<file path="config.mk">
export PLATFORM = asap7
export DESIGN_NAME = fetch_stage_bp
export DESIGN_NICKNAME = d
export VERILOG_FILES = /design/src/rtl/fetch_stage_bp.sv
export SDC_FILE = /design/constraint.sdc
export NUM_CORES = 1
export LEC_CHECK = 0
export CAP_MARGIN = 15
export CORE_MARGIN = 1.2
export CORE_UTILIZATION = 65
export CORNER = TC
export CTS_CLUSTER_DIAMETER = 20
export DETAILED_ROUTE_END_ITERATION = 10
export DONT_BUFFER_PORTS = 1
export HOLD_SLACK_MARGIN = 10.0
export PLACE_DENSITY_LB_ADDON = 0.3
export SYNTH_ARGS = -nofsm -noshare
export SYNTH_HDL_FRONTEND = slang
export SYNTH_SLANG_ARGS = --single-unit
</file>
<file path="constraint.sdc">
# times in ps, capacitances in fF
create_clock -name clk -period 1190 [get_ports clk]
set_input_delay 59.5 -clock clk [delete_from_list [all_inputs] [get_ports clk]]
set_output_delay 59.5 -clock clk [all_outputs]
set_load 5 [all_outputs]
</file>
<file path="src/rtl/fetch_stage_bp.sv">
`default_nettype none
// ============================================================================
//  Module   : fetch_stage_bp
//  Purpose  : Instruction-fetch stage. Owns the PC, addresses the instruction
//             ROM and registers the fetched word into IF/ID. Next-PC comes
//             from a 2-bit branch history table for conditional branches and
//             static-taken prediction for jumps. Handles stall, flush/redirect
//             and halt, and trains the BHT from EX-stage resolution.
//  Revision : 1.0  initial release
// ============================================================================
module fetch_stage_bp #(
    parameter int          PC_W        = 8,
    parameter int          INSTR_W     = 16,
    parameter int          BHT_ENTRIES = 16,
    parameter logic [3:0]  BR_OPCODE   = 4'hC,
    parameter logic [3:0]  JMP_OPCODE  = 4'hD,
    parameter logic [3:0]  HALT_OPCODE = 4'hF
) (
    input  logic               clk,
    input  logic               reset,
    input  logic               stall,
    input  logic               flush,
    input  logic [PC_W-1:0]    redirect_pc,
    input  logic               update,
    input  logic [PC_W-1:0]    update_pc,
    input  logic               update_taken,
    output logic [PC_W-1:0]    imem_addr,
    input  logic [INSTR_W-1:0] imem_data,
    output logic [PC_W-1:0]    PC_out_IF,
    output logic [INSTR_W-1:0] instruction_IF,
    output logic               predict_taken,
    output logic               valid_IF,
    output logic               halt
);

    localparam int           c_IDX_W   = $clog2(BHT_ENTRIES);
    localparam logic [1:0]   c_BHT_INIT = 2'b01;
    localparam logic [PC_W-1:0] c_PC_ONE = PC_W'(1);

    logic [PC_W-1:0]    r_pc;
    logic [PC_W-1:0]    r_pc_if;
    logic [INSTR_W-1:0] r_instr_if;
    logic               r_pred_if;
    logic               r_valid_if;
    logic               r_halt;
    logic [1:0]         r_bht [BHT_ENTRIES];

    logic [3:0]         w_opcode;
    logic [c_IDX_W-1:0] w_rd_idx;
    logic [c_IDX_W-1:0] w_upd_idx;
    logic [PC_W-1:0]    w_br_off;
    logic [PC_W-1:0]    w_next_pc;
    logic               w_pred;
    logic               w_is_halt;
    logic               w_unused_upd;

    assign w_opcode  = imem_data[INSTR_W-1 -: 4];
    assign w_rd_idx  = r_pc[c_IDX_W-1:0];
    assign w_upd_idx = update_pc[c_IDX_W-1:0];
    // Branch displacement is a signed 8-bit field, sign-extended to PC width.
    assign w_br_off  = PC_W'($signed(imem_data[7:0]));
    // Only the index bits of update_pc address the (untagged) BHT.
    assign w_unused_upd = ^update_pc;

    // Next-PC selection and prediction for the word currently on imem_data.
    // The BHT is read before any same-cycle update lands, so prediction sees
    // the pre-update counter.
    always_comb begin
        w_next_pc = r_pc + c_PC_ONE;
        w_pred    = 1'b0;
        w_is_halt = 1'b0;
        if (w_opcode == JMP_OPCODE) begin
            w_next_pc = PC_W'(imem_data[7:0]);
            w_pred    = 1'b1;
        end else if (w_opcode == BR_OPCODE && r_bht[w_rd_idx][1]) begin
            w_next_pc = r_pc + c_PC_ONE + w_br_off;
            w_pred    = 1'b1;
        end else if (w_opcode == HALT_OPCODE) begin
            w_next_pc = r_pc;
            w_is_halt = 1'b1;
        end
    end

    // PC, IF/ID register and halt flag: reset > flush > halt > stall > fetch.
    always_ff @(posedge clk) begin
        if (reset) begin
            r_pc       <= '0;
            r_pc_if    <= '0;
            r_instr_if <= '0;
            r_pred_if  <= 1'b0;
            r_valid_if <= 1'b0;
            r_halt     <= 1'b0;
        end else if (flush) begin
            r_pc       <= redirect_pc;
            r_instr_if <= '0;
            r_pred_if  <= 1'b0;
            r_valid_if <= 1'b0;
            r_halt     <= 1'b0;
        end else if (r_halt) begin
            r_instr_if <= '0;
            r_pred_if  <= 1'b0;
            r_valid_if <= 1'b0;
        end else if (!stall) begin
            r_pc       <= w_next_pc;
            r_pc_if    <= r_pc;
            r_instr_if <= imem_data;
            r_pred_if  <= w_pred;
            r_valid_if <= 1'b1;
            if (w_is_halt) begin
                r_halt <= 1'b1;
            end
        end
    end

    // BHT training from EX resolution; runs regardless of stall/flush/halt.
    always_ff @(posedge clk) begin
        if (reset) begin
            for (int i = 0; i < BHT_ENTRIES; i++) begin
                r_bht[i] <= c_BHT_INIT;
            end
        end else if (update) begin
            if (update_taken) begin
                if (r_bht[w_upd_idx] != 2'b11) begin
                    r_bht[w_upd_idx] <= r_bht[w_upd_idx] + 2'b01;
                end
            end else begin
                if (r_bht[w_upd_idx] != 2'b00) begin
                    r_bht[w_upd_idx] <= r_bht[w_upd_idx] - 2'b01;
                end
            end
        end
    end

    assign imem_addr      = r_pc;
    assign PC_out_IF      = r_pc_if;
    assign instruction_IF = r_instr_if;
    assign predict_taken  = r_pred_if;
    assign valid_IF       = r_valid_if;
    assign halt           = r_halt;

endmodule
`default_nettype wire

</file>
==> impl_metrics.tcl, run 1 <==
set metrics [dict create \
    fin_crit_sh 0.4160 \
    clk_latency_ps 67 \
    skew_ps 7.751 \
    dr.pass1.iters 4 \
    dp_slack_ps 684.3 \
    cp.arrival_ps 550 \
    critPathCaptureType "flop" \
    cts_hold_buf 4 \
    post-cts-setup-buffers 0 \
    num_io_pins 73 \
    worst_pin_slew_ps 214.7 \
    die_x_um 12.69 \
    grt_max_degree 52 \
    rrSetupSlack_ps 695 \
    start_util 0.6745 \
    cts_tree "built" \
    m4_usage 0.03372 \
    port_buffers 0 \
    synth-async-reset-ratio 0 \
    numClockSinks 71 \
    cts_buffer_depth 2 \
    fmaxAchievable_mhz 2020 \
    postRouteAntennaNets 0 \
    worstSetupPathType "reg -> reg" \
    yosysMostFrequentCell "INVx1" \
    synth-seq-cells 71 \
    grt_usage 0.1029 \
    synth_cells 566 \
    hold_class "in -> reg" \
    grt.busiest_layer "M2" \
    area_delta_synth_final_pct 1.653 \
    rr_startpoint "imem_addr[1]" \
    use_m2 0.2178 \
    grt_pass1_vias 4490 \
    vias 5041 \
    die_area_sq_um 160.9 \
    cts_made_buffers 9 \
    max-vdd-ir-drop_uv 1114 \
    coreArea_sq_um 102.0 \
    total_power_mw 0.1676 \
    synth_area_leaders "DFFHQNx1 30%, OA211x2 8.6%, INVx1 5.2%, NAND2x1 5.2%, OA21x2 4.9%" \
    syn-num-nets 606 \
    cp_max_fo 7 \
    wl_per_cell_um 2.217 \
    synth_xor_area_frac 0.02332 \
    final_hold_viol_count 0 \
    final_layout_size_suffix_gt1_frac 0.3266 \
    gp_congestion 0.5775 \
    relSlewSlack 0.3292 \
    synth_top_area_frac 0.3010 \
    synth_top_cell_by_area "DFFHQNx1" \
    maxSlewViolCount 0 \
    routed_wl_mm 1.379 \
    yosys_warnings 1 \
    antenna_cells 0 \
    cts-resized-gates 0 \
    synth_fa_ha_area_frac 0.005936 \
    yosys.area_share.simple 0.2675 \
    use_m3 0.2158 \
    setup_tns_ps 0 \
    remaining_drc_errors 0 \
    fp-row-count 37 \
    synth_common_cells "82 x INVx1, 71 x DFFHQNx1, 51 x OA211x2" \
    placedInstanceArea_sq_um 67.17 \
    vias_per_cell 8.105 \
    grt_first_pass_wirelength_mm 2.197 \
    min_from "imem_data[5]" \
    syn_area_per_cell_sq_um 0.1215 \
    worst_slack_ps 695.0 \
    seq_area_frac_synth 0.3010 \
    dp_hpwl_um 987.6 \
    setup_viol 0 \
    grt_overflow 0 \
    fin_nets 583 \
    power_density_mw_per_mm2 2398 \
    cp.required_ps 1245 \
    drtIter0Drc 152 \
    leakage_nw 59.50 \
    syn_area_sq_um 68.77 \
    whs_ps 16.94 \
    status "finished clean" \
    synth_compound_gate_area_share 0.2940 \
    maxCapViolCount 0 \
    cts_htree_levels 3 \
    synth_comb_area_leader "compound AO/OA/AOI/OAI gates" \
    timing.final.crit_period_ps 495.0 \
    synth_ff_type "DFFHQNx1" \
    critPathLaunch "imem_addr[1]" \
    fin_area_sq_um 69.91 \
    rsz0062_at_grt "no" \
    die_y_um 12.69 \
    root_buffer "BUFx2" \
    ys_types 34 \
    path_clk_slew_ps 42 \
    cp-start-kind "flop" \
]
## state kept, by name, indices dropped and copies added, names as in the netlist, named ones only
signal and flops:
r_bht 32, instruction_IF 16, PC_out_IF 8, imem_addr 8, halt 1, predict_taken 1, valid_IF 1
## cells in the final DEF, fill, tap and decap left out, drive strengths merged, types with 10 or more instances in the layout
cell type,instances
AO21,15
OA211,51
NAND2,41
AND2,31
NOR2,16
AO32,18
XNOR2,10
OA21,33
OR3,16
INV,86
BUF,22
AND3,14
OR2,20
AND4,22
AOI21,19
DFFHQN,71
NAND3,18
## cells by family (layout without fill, tap and decap cells)
| group | after synthesis | in the layout |
|---|---|---|
| AOI/OAI and AO/OA | 169 | 169 |
| and+or+nand+nor | 188 | 188 |
| DFF | 71 | 71 |
| buffers and inverters | 126 | 108 |
| xor gates and xnor gates | 10 | 10 |
| adders and majority gates | 2 | 2 |
## power by group
group / total (mW) / switching, mW / internal (mW)
Combinational: 0.0342 / 0.0206 / 0.0135
Clock: 0.0575 / 0.0280 / 0.0295
Sequential: 0.0759 / 0.00244 / 0.0735
Total: 0.168 / 0.0511 / 0.116
## worst paths after layout
path / to / cells past startpoint
worst max-delay path: imem_addr[7] / 11
worst max register to register: imem_addr[7] / 11
worst min register to register: r_bht[4][0] / 2
worst min-delay path: imem_addr[5] / 2
## worst max-delay path, cell delays in order, from the launching register on
cell and delay [ps]:
DFFHQNx1 88, XNOR2x2 53, FAx1 52, FAx1 53, INVx1 32, NAND2x1 20, AO221x1 45, AO31x2 29
AND2x2 22, OR4x1 39, AOI211x1 18, OA31x2 32
## metrics by stage
stage	utilization	cells
after global placement	0.6588	597
after global routing	0.6857	622
final	0.6857	622
after CTS	0.6821	617
after floorplan	-	566
after detailed placement	0.6588	597
## area by class of cell
type / instances / area (sq um)
clock buffers: 12 / 1.735
clock inverters: 4 / 0.3499
repair buffers: 10 / 0.7436
multi-input cells: 369 / 40.63
flip-flops and latches: 71 / 20.70
fillers: 534 / 32.05
well taps: 74 / 2.158
inverters: 82 / 3.587
## per-layer routing
layer / wire length [um] / share of wire
M7: 0 / 0
M6: 0 / 0
M5: 67 / 0.049
M4: 137 / 0.099
M3: 697 / 0.51
M2: 477 / 0.35
No activity file was read; power rests on OpenSTA's default activity.
==> inputs of run 2 (changes only) <==
--- a/config.mk
+++ b/config.mk
@@ -5,9 +5,10 @@
 export SDC_FILE = /design/constraint.sdc
 export NUM_CORES = 1
 export LEC_CHECK = 0
+export ABC_AREA = 1
 export CAP_MARGIN = 15
 export CORE_MARGIN = 1.2
-export CORE_UTILIZATION = 65
+export CORE_UTILIZATION = 58
 export CORNER = TC
 export CTS_CLUSTER_DIAMETER = 20
 export DETAILED_ROUTE_END_ITERATION = 10
==> constraint.sdc (replaced) <==
# times in ps, capacitances in fF
create_clock -name clk -period 435 [get_ports clk]
set_input_delay 21.75 -clock clk [delete_from_list [all_inputs] [get_ports clk]]
set_output_delay 21.75 -clock clk [all_outputs]
set_load 5 [all_outputs]
==> run 2 against run 1 <==
Net effect:
- register-to-register slack lost 680 ps
- final area up 8.1%
- utilization fell by 2.5 points
- maximum frequency rose by 19%
- first-iteration DRC count is 53% lower
- sequential cell count unchanged
- combinational power rose to 3.5 times the previous value
- cell count up 15%
- routed wire length grew 0.65%
- sequential power rose to 2.7 times the previous value
- critical endpoint unchanged
==> impl_metrics.tcl, run 2 <==
set metrics [dict create \
    worst-r2r-cell-count 15 \
    fin_crit_sh 0.9559 \
    grt_max_degree 25 \
    path_delay_family "adder cells" \
    synth_top_cell_by_area "DFFHQNx1" \
    synth-seq-cells 71 \
    seq_area_frac_synth 0.2997 \
    worst_pin_slew_ps 131.8 \
    maxCapViolCount 0 \
    worstPathCellList "XOR2x2 -> INVx1 -> FAx1 -> FAx1 -> INVx1 -> NAND3x1 -> AOI21x1 -> NAND2x1 -> AOI21x1 -> OAI21x1 -> AOI21x1 -> OAI21x1 -> BUFx2 -> AOI21x1 -> BUFx2" \
    vias_per_cell 7.026 \
    yosys_warnings 1 \
    hold_path_depth 5 \
    grt_overflow 0 \
    die_x_um 13.31 \
    synth-async-reset-ratio 0 \
    power_density_mw_per_mm2 6164 \
    routed_wl_mm 1.388 \
    hold_class "in -> reg" \
    cts_made_buffers 9 \
    cp_max_fo 5 \
    cts-resized-gates 0 \
    syn-num-nets 620 \
    num_io_pins 73 \
    yosysMostFrequentCell "INVx1" \
    syn_area_per_cell_sq_um 0.1191 \
    skew_ps 4.185 \
    setup_tns_ps 0 \
    largest_reg_flops 32 \
    antenna_cells 0 \
    cp_num_cells 15 \
    synth_area_leaders "DFFHQNx1 30%, AO21x1 8.4%, AOI21x1 7.8%, OAI21x1 7.4%, NOR2x1 6.1%" \
    worst_slack_ps 19.16 \
    dp_slack_ps 55.43 \
    cp.arrival_ps 469 \
    final_cell_mix "83 x INVx1, 71 x DFFHQNx1, 69 x BUFx2, 66 x AO21x1, 48 x NOR2x1" \
    cts_tree "built" \
    whs_ps 12.11 \
    cts_hold_buf 63 \
    syn_area_sq_um 69.08 \
    clk_latency_ps 64 \
    wl_per_cell_um 1.936 \
    worstSetupPathType "reg -> reg" \
    dp_hpwl_mm 1.019 \
    fmaxAchievable_mhz 2405 \
    port_buffers 0 \
    timing.final.crit_period_ps 415.8 \
    setup_viol 0 \
    gp_congestion 0.5637 \
    synth_common_cells "83 x INVx1, 71 x DFFHQNx1, 66 x AO21x1" \
    relSlewSlack 0.5882 \
    synth_top_area_frac 0.2997 \
    cpPeakStageDelay_ps 73 \
    postRouteAntennaNets 0 \
    critical-path-slowest-cell "DFFHQNx1" \
    remaining_drc_errors 0 \
    critPathCaptureType "flop" \
    fin_nets 674 \
    maxSlewViolCount 0 \
    grt_pass1_vias 4803 \
    numClockSinks 71 \
    final_common_cell "INVx1" \
    grt_usage 0.09817 \
    grt_first_pass_wirelength_mm 2.288 \
    leakage_nw 62.49 \
    die_y_um 13.31 \
    status "finished clean" \
    rsz0062_at_grt "no" \
    drtIter0Drc 72 \
    die_area_sq_um 177.2 \
    cts_htree_levels 3 \
    vias 5038 \
    cts_buffer_depth 2 \
    cpMostUsedCell "AOI21x1" \
    final_layout_size_suffix_gt1_frac 0.2770 \
    area_delta_synth_final_pct 9.350 \
    synth_ff_type "DFFHQNx1" \
    synth_cells 580 \
    coreArea_sq_um 114.3 \
    dr.pass1.iters 4 \
    root_buffer "BUFx4" \
    start_util 0.6044 \
    final_hold_viol_count 0 \
    cp-start-kind "flop" \
    max-vdd-ir-drop_uv 2881 \
    crit_buf_inv 4 \
    fp-row-count 39 \
    post-cts-setup-buffers 0 \
    total_power_mw 0.4656 \
    path_clk_slew_ps 24 \
    ys_types 36 \
    cp.required_ps 488 \
    top_register "r_bht" \
]
run 2: changes by cell type in the layout (fill, tap and decap cells not counted), sizes merged, moves of 18 or more:
cell / before / now
BUF: 22 / 89
NOR2: 16 / 49
AOI21: 19 / 46
AO32: 18 / 0
AND4: 22 / 3
OA211: 51 / 10
AO21: 15 / 66
OR2: 20 / 2
OAI21: 5 / 44
run 2: path summary, 6_finish.rpt:
| check | slack [ps] | to | startpoint |
|---|---|---|---|
| worst max-delay path | 19 | imem_addr[7] | imem_addr[0] |
| worst min-delay path | 12 | instruction_IF[12] | imem_data[12] |
| worst max register to register | 19 | imem_addr[7] | imem_addr[0] |
| worst min register to register | 52 | r_bht[8][0] | r_bht[8][0] |
run 2: cell type report:
type / instances / area [sq um]
multi-input combinational: 390 / 41.20
fill: 618 / 38.75
sequential: 71 / 20.70
timing repair buffer: 74 / 5.511
inverter: 88 / 4.082
tap: 78 / 2.274
clock buffer: 15 / 1.662
clock inverter: 1 / 0.1021
run 2: worst min-delay path: stages:
cell and delay, ps:
BUFx2 16, INVx1 10, NOR2x1 9, AO21x1 17, AND2x2 18
run 2: cell families after synthesis:
| logic type | after synthesis | share of synthesized area |
|---|---|---|
| and+or+nand+nor | 172 | 0.2461 |
| AOI/OAI and AO/OA | 204 | 0.3170 |
| DFF | 71 | 0.2997 |
| buffers and inverters | 119 | 0.1038 |
| xor gates and xnor gates | 11 | 0.02554 |
| adders and majority gates | 3 | 0.007809 |
run 2: power by group:
group	internal, mW	switching [mW]
clock	0.0686	0.0691
combinational	0.0474	0.0729
sequential	0.201	0.00657
total	0.317	0.149
run 2: metal layers:
| layer | wire length, um | vias up | global-route usage |
|---|---|---|---|
| M7 | 0 | - | 0 |
| M1 | - | 2020 | - |
| M5 | 62 | 0 | 0.03263 |
| M4 | 146 | 53 | 0.03172 |
| M3 | 661 | 250 | 0.1942 |
| M6 | 0 | 0 | 0 |
| M2 | 517 | 2715 | 0.2200 |
run 2: per-stage QoR:
step | util | area, sq um | cells
after floorplan | - | 69.08 | 580
after detailed placement | 0.6034 | 68.96 | 635
after global placement | 0.6034 | 68.96 | 635
after global routing | 0.6609 | 75.54 | 717
after CTS | 0.6590 | 75.32 | 714
final | 0.6609 | 75.54 | 717
==> inputs of run 3 (changes only) <==
--- a/config.mk
+++ b/config.mk
@@ -8,7 +8,7 @@
 export ABC_AREA = 1
 export CAP_MARGIN = 15
 export CORE_MARGIN = 1.2
-export CORE_UTILIZATION = 58
+export CORE_UTILIZATION = 44
 export CORNER = TC
 export CTS_CLUSTER_DIAMETER = 20
 export DETAILED_ROUTE_END_ITERATION = 10
==> run 3 against run 2 <==
Net effect:
- die area increased by 26%
- clock power rose by 29%
- non-clock buffer count up 8
- critical path type unchanged
==> impl_metrics.tcl, run 3 (synthesis gave the netlist of run 2 again) <==
set metrics [dict create \
    status "finished clean" \
    coreArea_sq_um 151.6 \
    cp-start-kind "flop" \
    vias_per_cell 7.012 \
    cts_made_buffers 9 \
    worstSetupPathType "reg -> reg" \
    maxCapViolCount 0 \
    cts_htree_levels 3 \
    vias 5168 \
    postRouteAntennaNets 0 \
    critPathCaptureType "flop" \
    cts_buffer_depth 2 \
    relSlewSlack 0.5882 \
    die_area_sq_um 222.9 \
    hold_class "in -> reg" \
    fillerInstances 825 \
    final_layout_size_suffix_gt1_frac 0.2859 \
    gp_congestion 0.5701 \
    timing.final.crit_period_ps 417.8 \
    cp_max_fo 7 \
    remaining_drc_errors 0 \
    start_util 0.4558 \
    clk_latency_ps 65 \
    max-vdd-ir-drop_uv 1672 \
    worstPathCellList "NOR2x1 -> NAND2x2 -> NOR2x1 -> INVx1 -> NAND2x1 -> XOR2x2 -> NOR2x1 -> NAND2x1 -> AOI21x1 -> OAI21x1 -> AOI21x1 -> OAI21x1 -> BUFx2 -> AOI21x1 -> BUFx2" \
    grt_usage 0.08306 \
    path_delay_family "simple AND/OR/NAND/NOR gates" \
    die_y_um 14.93 \
    area_delta_synth_final_pct 11.71 \
    rsz0062_at_grt "no" \
    final_hold_viol_count 0 \
    worst_pin_slew_ps 131.8 \
    cp.arrival_ps 472 \
    largest_reg_flops 32 \
    cts-resized-gates 0 \
    port_buffers 0 \
    cp.required_ps 489 \
    critical-path-slowest-cell "DFFHQNx1" \
    dp.cells 648 \
    leakage_nw 64.52 \
    fin_nets 682 \
    setup_viol 0 \
    fp-row-count 45 \
    fmaxAchievable_mhz 2393 \
    top_register "r_bht" \
    numClockSinks 71 \
    maxSlewViolCount 0 \
    dp_hpwl_mm 1.084 \
    cpPeakStageDelay_ps 76 \
    grt_pass1_vias 4964 \
    grt_overflow 0 \
    wl_per_cell_um 2.030 \
    final_common_cell "INVx1" \
    num_io_pins 73 \
    grt_max_degree 28 \
    final_cell_mix "83 x INVx1, 74 x BUFx2, 71 x DFFHQNx1, 66 x AO21x1, 48 x NOR2x1" \
    fin_cells 737 \
    skew_ps 4.096 \
    routed_wl_mm 1.496 \
    drtIter0Drc 175 \
    path_clk_slew_ps 25 \
    dr.pass1.iters 4 \
    crit_buf_inv 3 \
    power_density_mw_per_mm2 6582 \
    root_buffer "BUFx4" \
    grt_first_pass_wirelength_mm 2.392 \
    antenna_cells 0 \
    setup_tns_ps 0 \
    post-cts-setup-buffers 0 \
    fin_crit_sh 0.9605 \
    die_x_um 14.93 \
    cts_tree "built" \
    whs_ps 11.72 \
]
-- run 3: cell types whose count changed in the layout (fill, tap and decap cells not counted), sizes merged --
cell,delta
BUF,+6
INV,+2
-- run 3: worst paths after layout --
path / startpoint / endpoint / slack [ps] / depth (start not counted)
setup / recovery: imem_addr[0] / imem_addr[7] / 17 / 15
hold / removal: imem_data[0] / instruction_IF[0] / 12 / 5
setup reg to reg: imem_addr[0] / imem_addr[7] / 17 / 15
hold reg to reg: r_bht[1][0] / r_bht[1][0] / 53 / 1
-- run 3: final cells by class --
cell class	count	area (sq um)	share of cell area
Multi-Input combinational cell	390	41.20	0.5339
Clock buffer	13	2.070	0.02683
Timing Repair Buffer	82	6.167	0.07992
Sequential cell	71	20.70	0.2683
Clock inverter	3	0.3208	0.004156
Tap cell	90	2.624	0.03401
Inverter	88	4.082	0.05290
-- run 3: repair_timing --
action | 4_1_cts | 5_1_grt
setup endpoints to repair | 0 | 1
hold buffers | 70 | 3
endpoints found under the hold margin | 56 | 4
-- run 3: power breakdown --
group	switching [mW]	internal, mW
Sequential	0.00670	0.201
Clock	0.0787	0.0991
Combinational	0.0735	0.0489
-- run 3: through the flow --
step	setup slack [ps]	utilization	power, mW	cell area (sq um)
floorplan	77.45	-	0.3216	69.08
global placement	56.50	0.4583	0.3209	69.46
global route	0.5079	0.5092	0.5229	77.17
finish	17.19	0.5092	0.5079	77.17
CTS	14.74	0.5077	0.5091	76.95
detailed placement	50.93	0.4583	0.3223	69.46
-- run 3: worst register-to-register path, delay by kind of cell, from the launching register on --
| family | cells | stage delay, ps |
|---|---|---|
| compound gates | 5 | 65 |
| flops | 1 | 76 |
| simple gates | 6 | 163 |
| xor+xnor | 1 | 37 |
| buf+inv | 3 | 66 |
-- run 3: layer usage --
layer	global-route usage	vias up	part of all wire	wire, um
M6	0	0	0	0
M2	0.1772	2798	0.37	549
M4	0.02849	72	0.098	147
M1	-	2036	-	-
M5	0.03223	0	0.051	77
M7	0	-	0	0
M3	0.1660	262	0.48	721
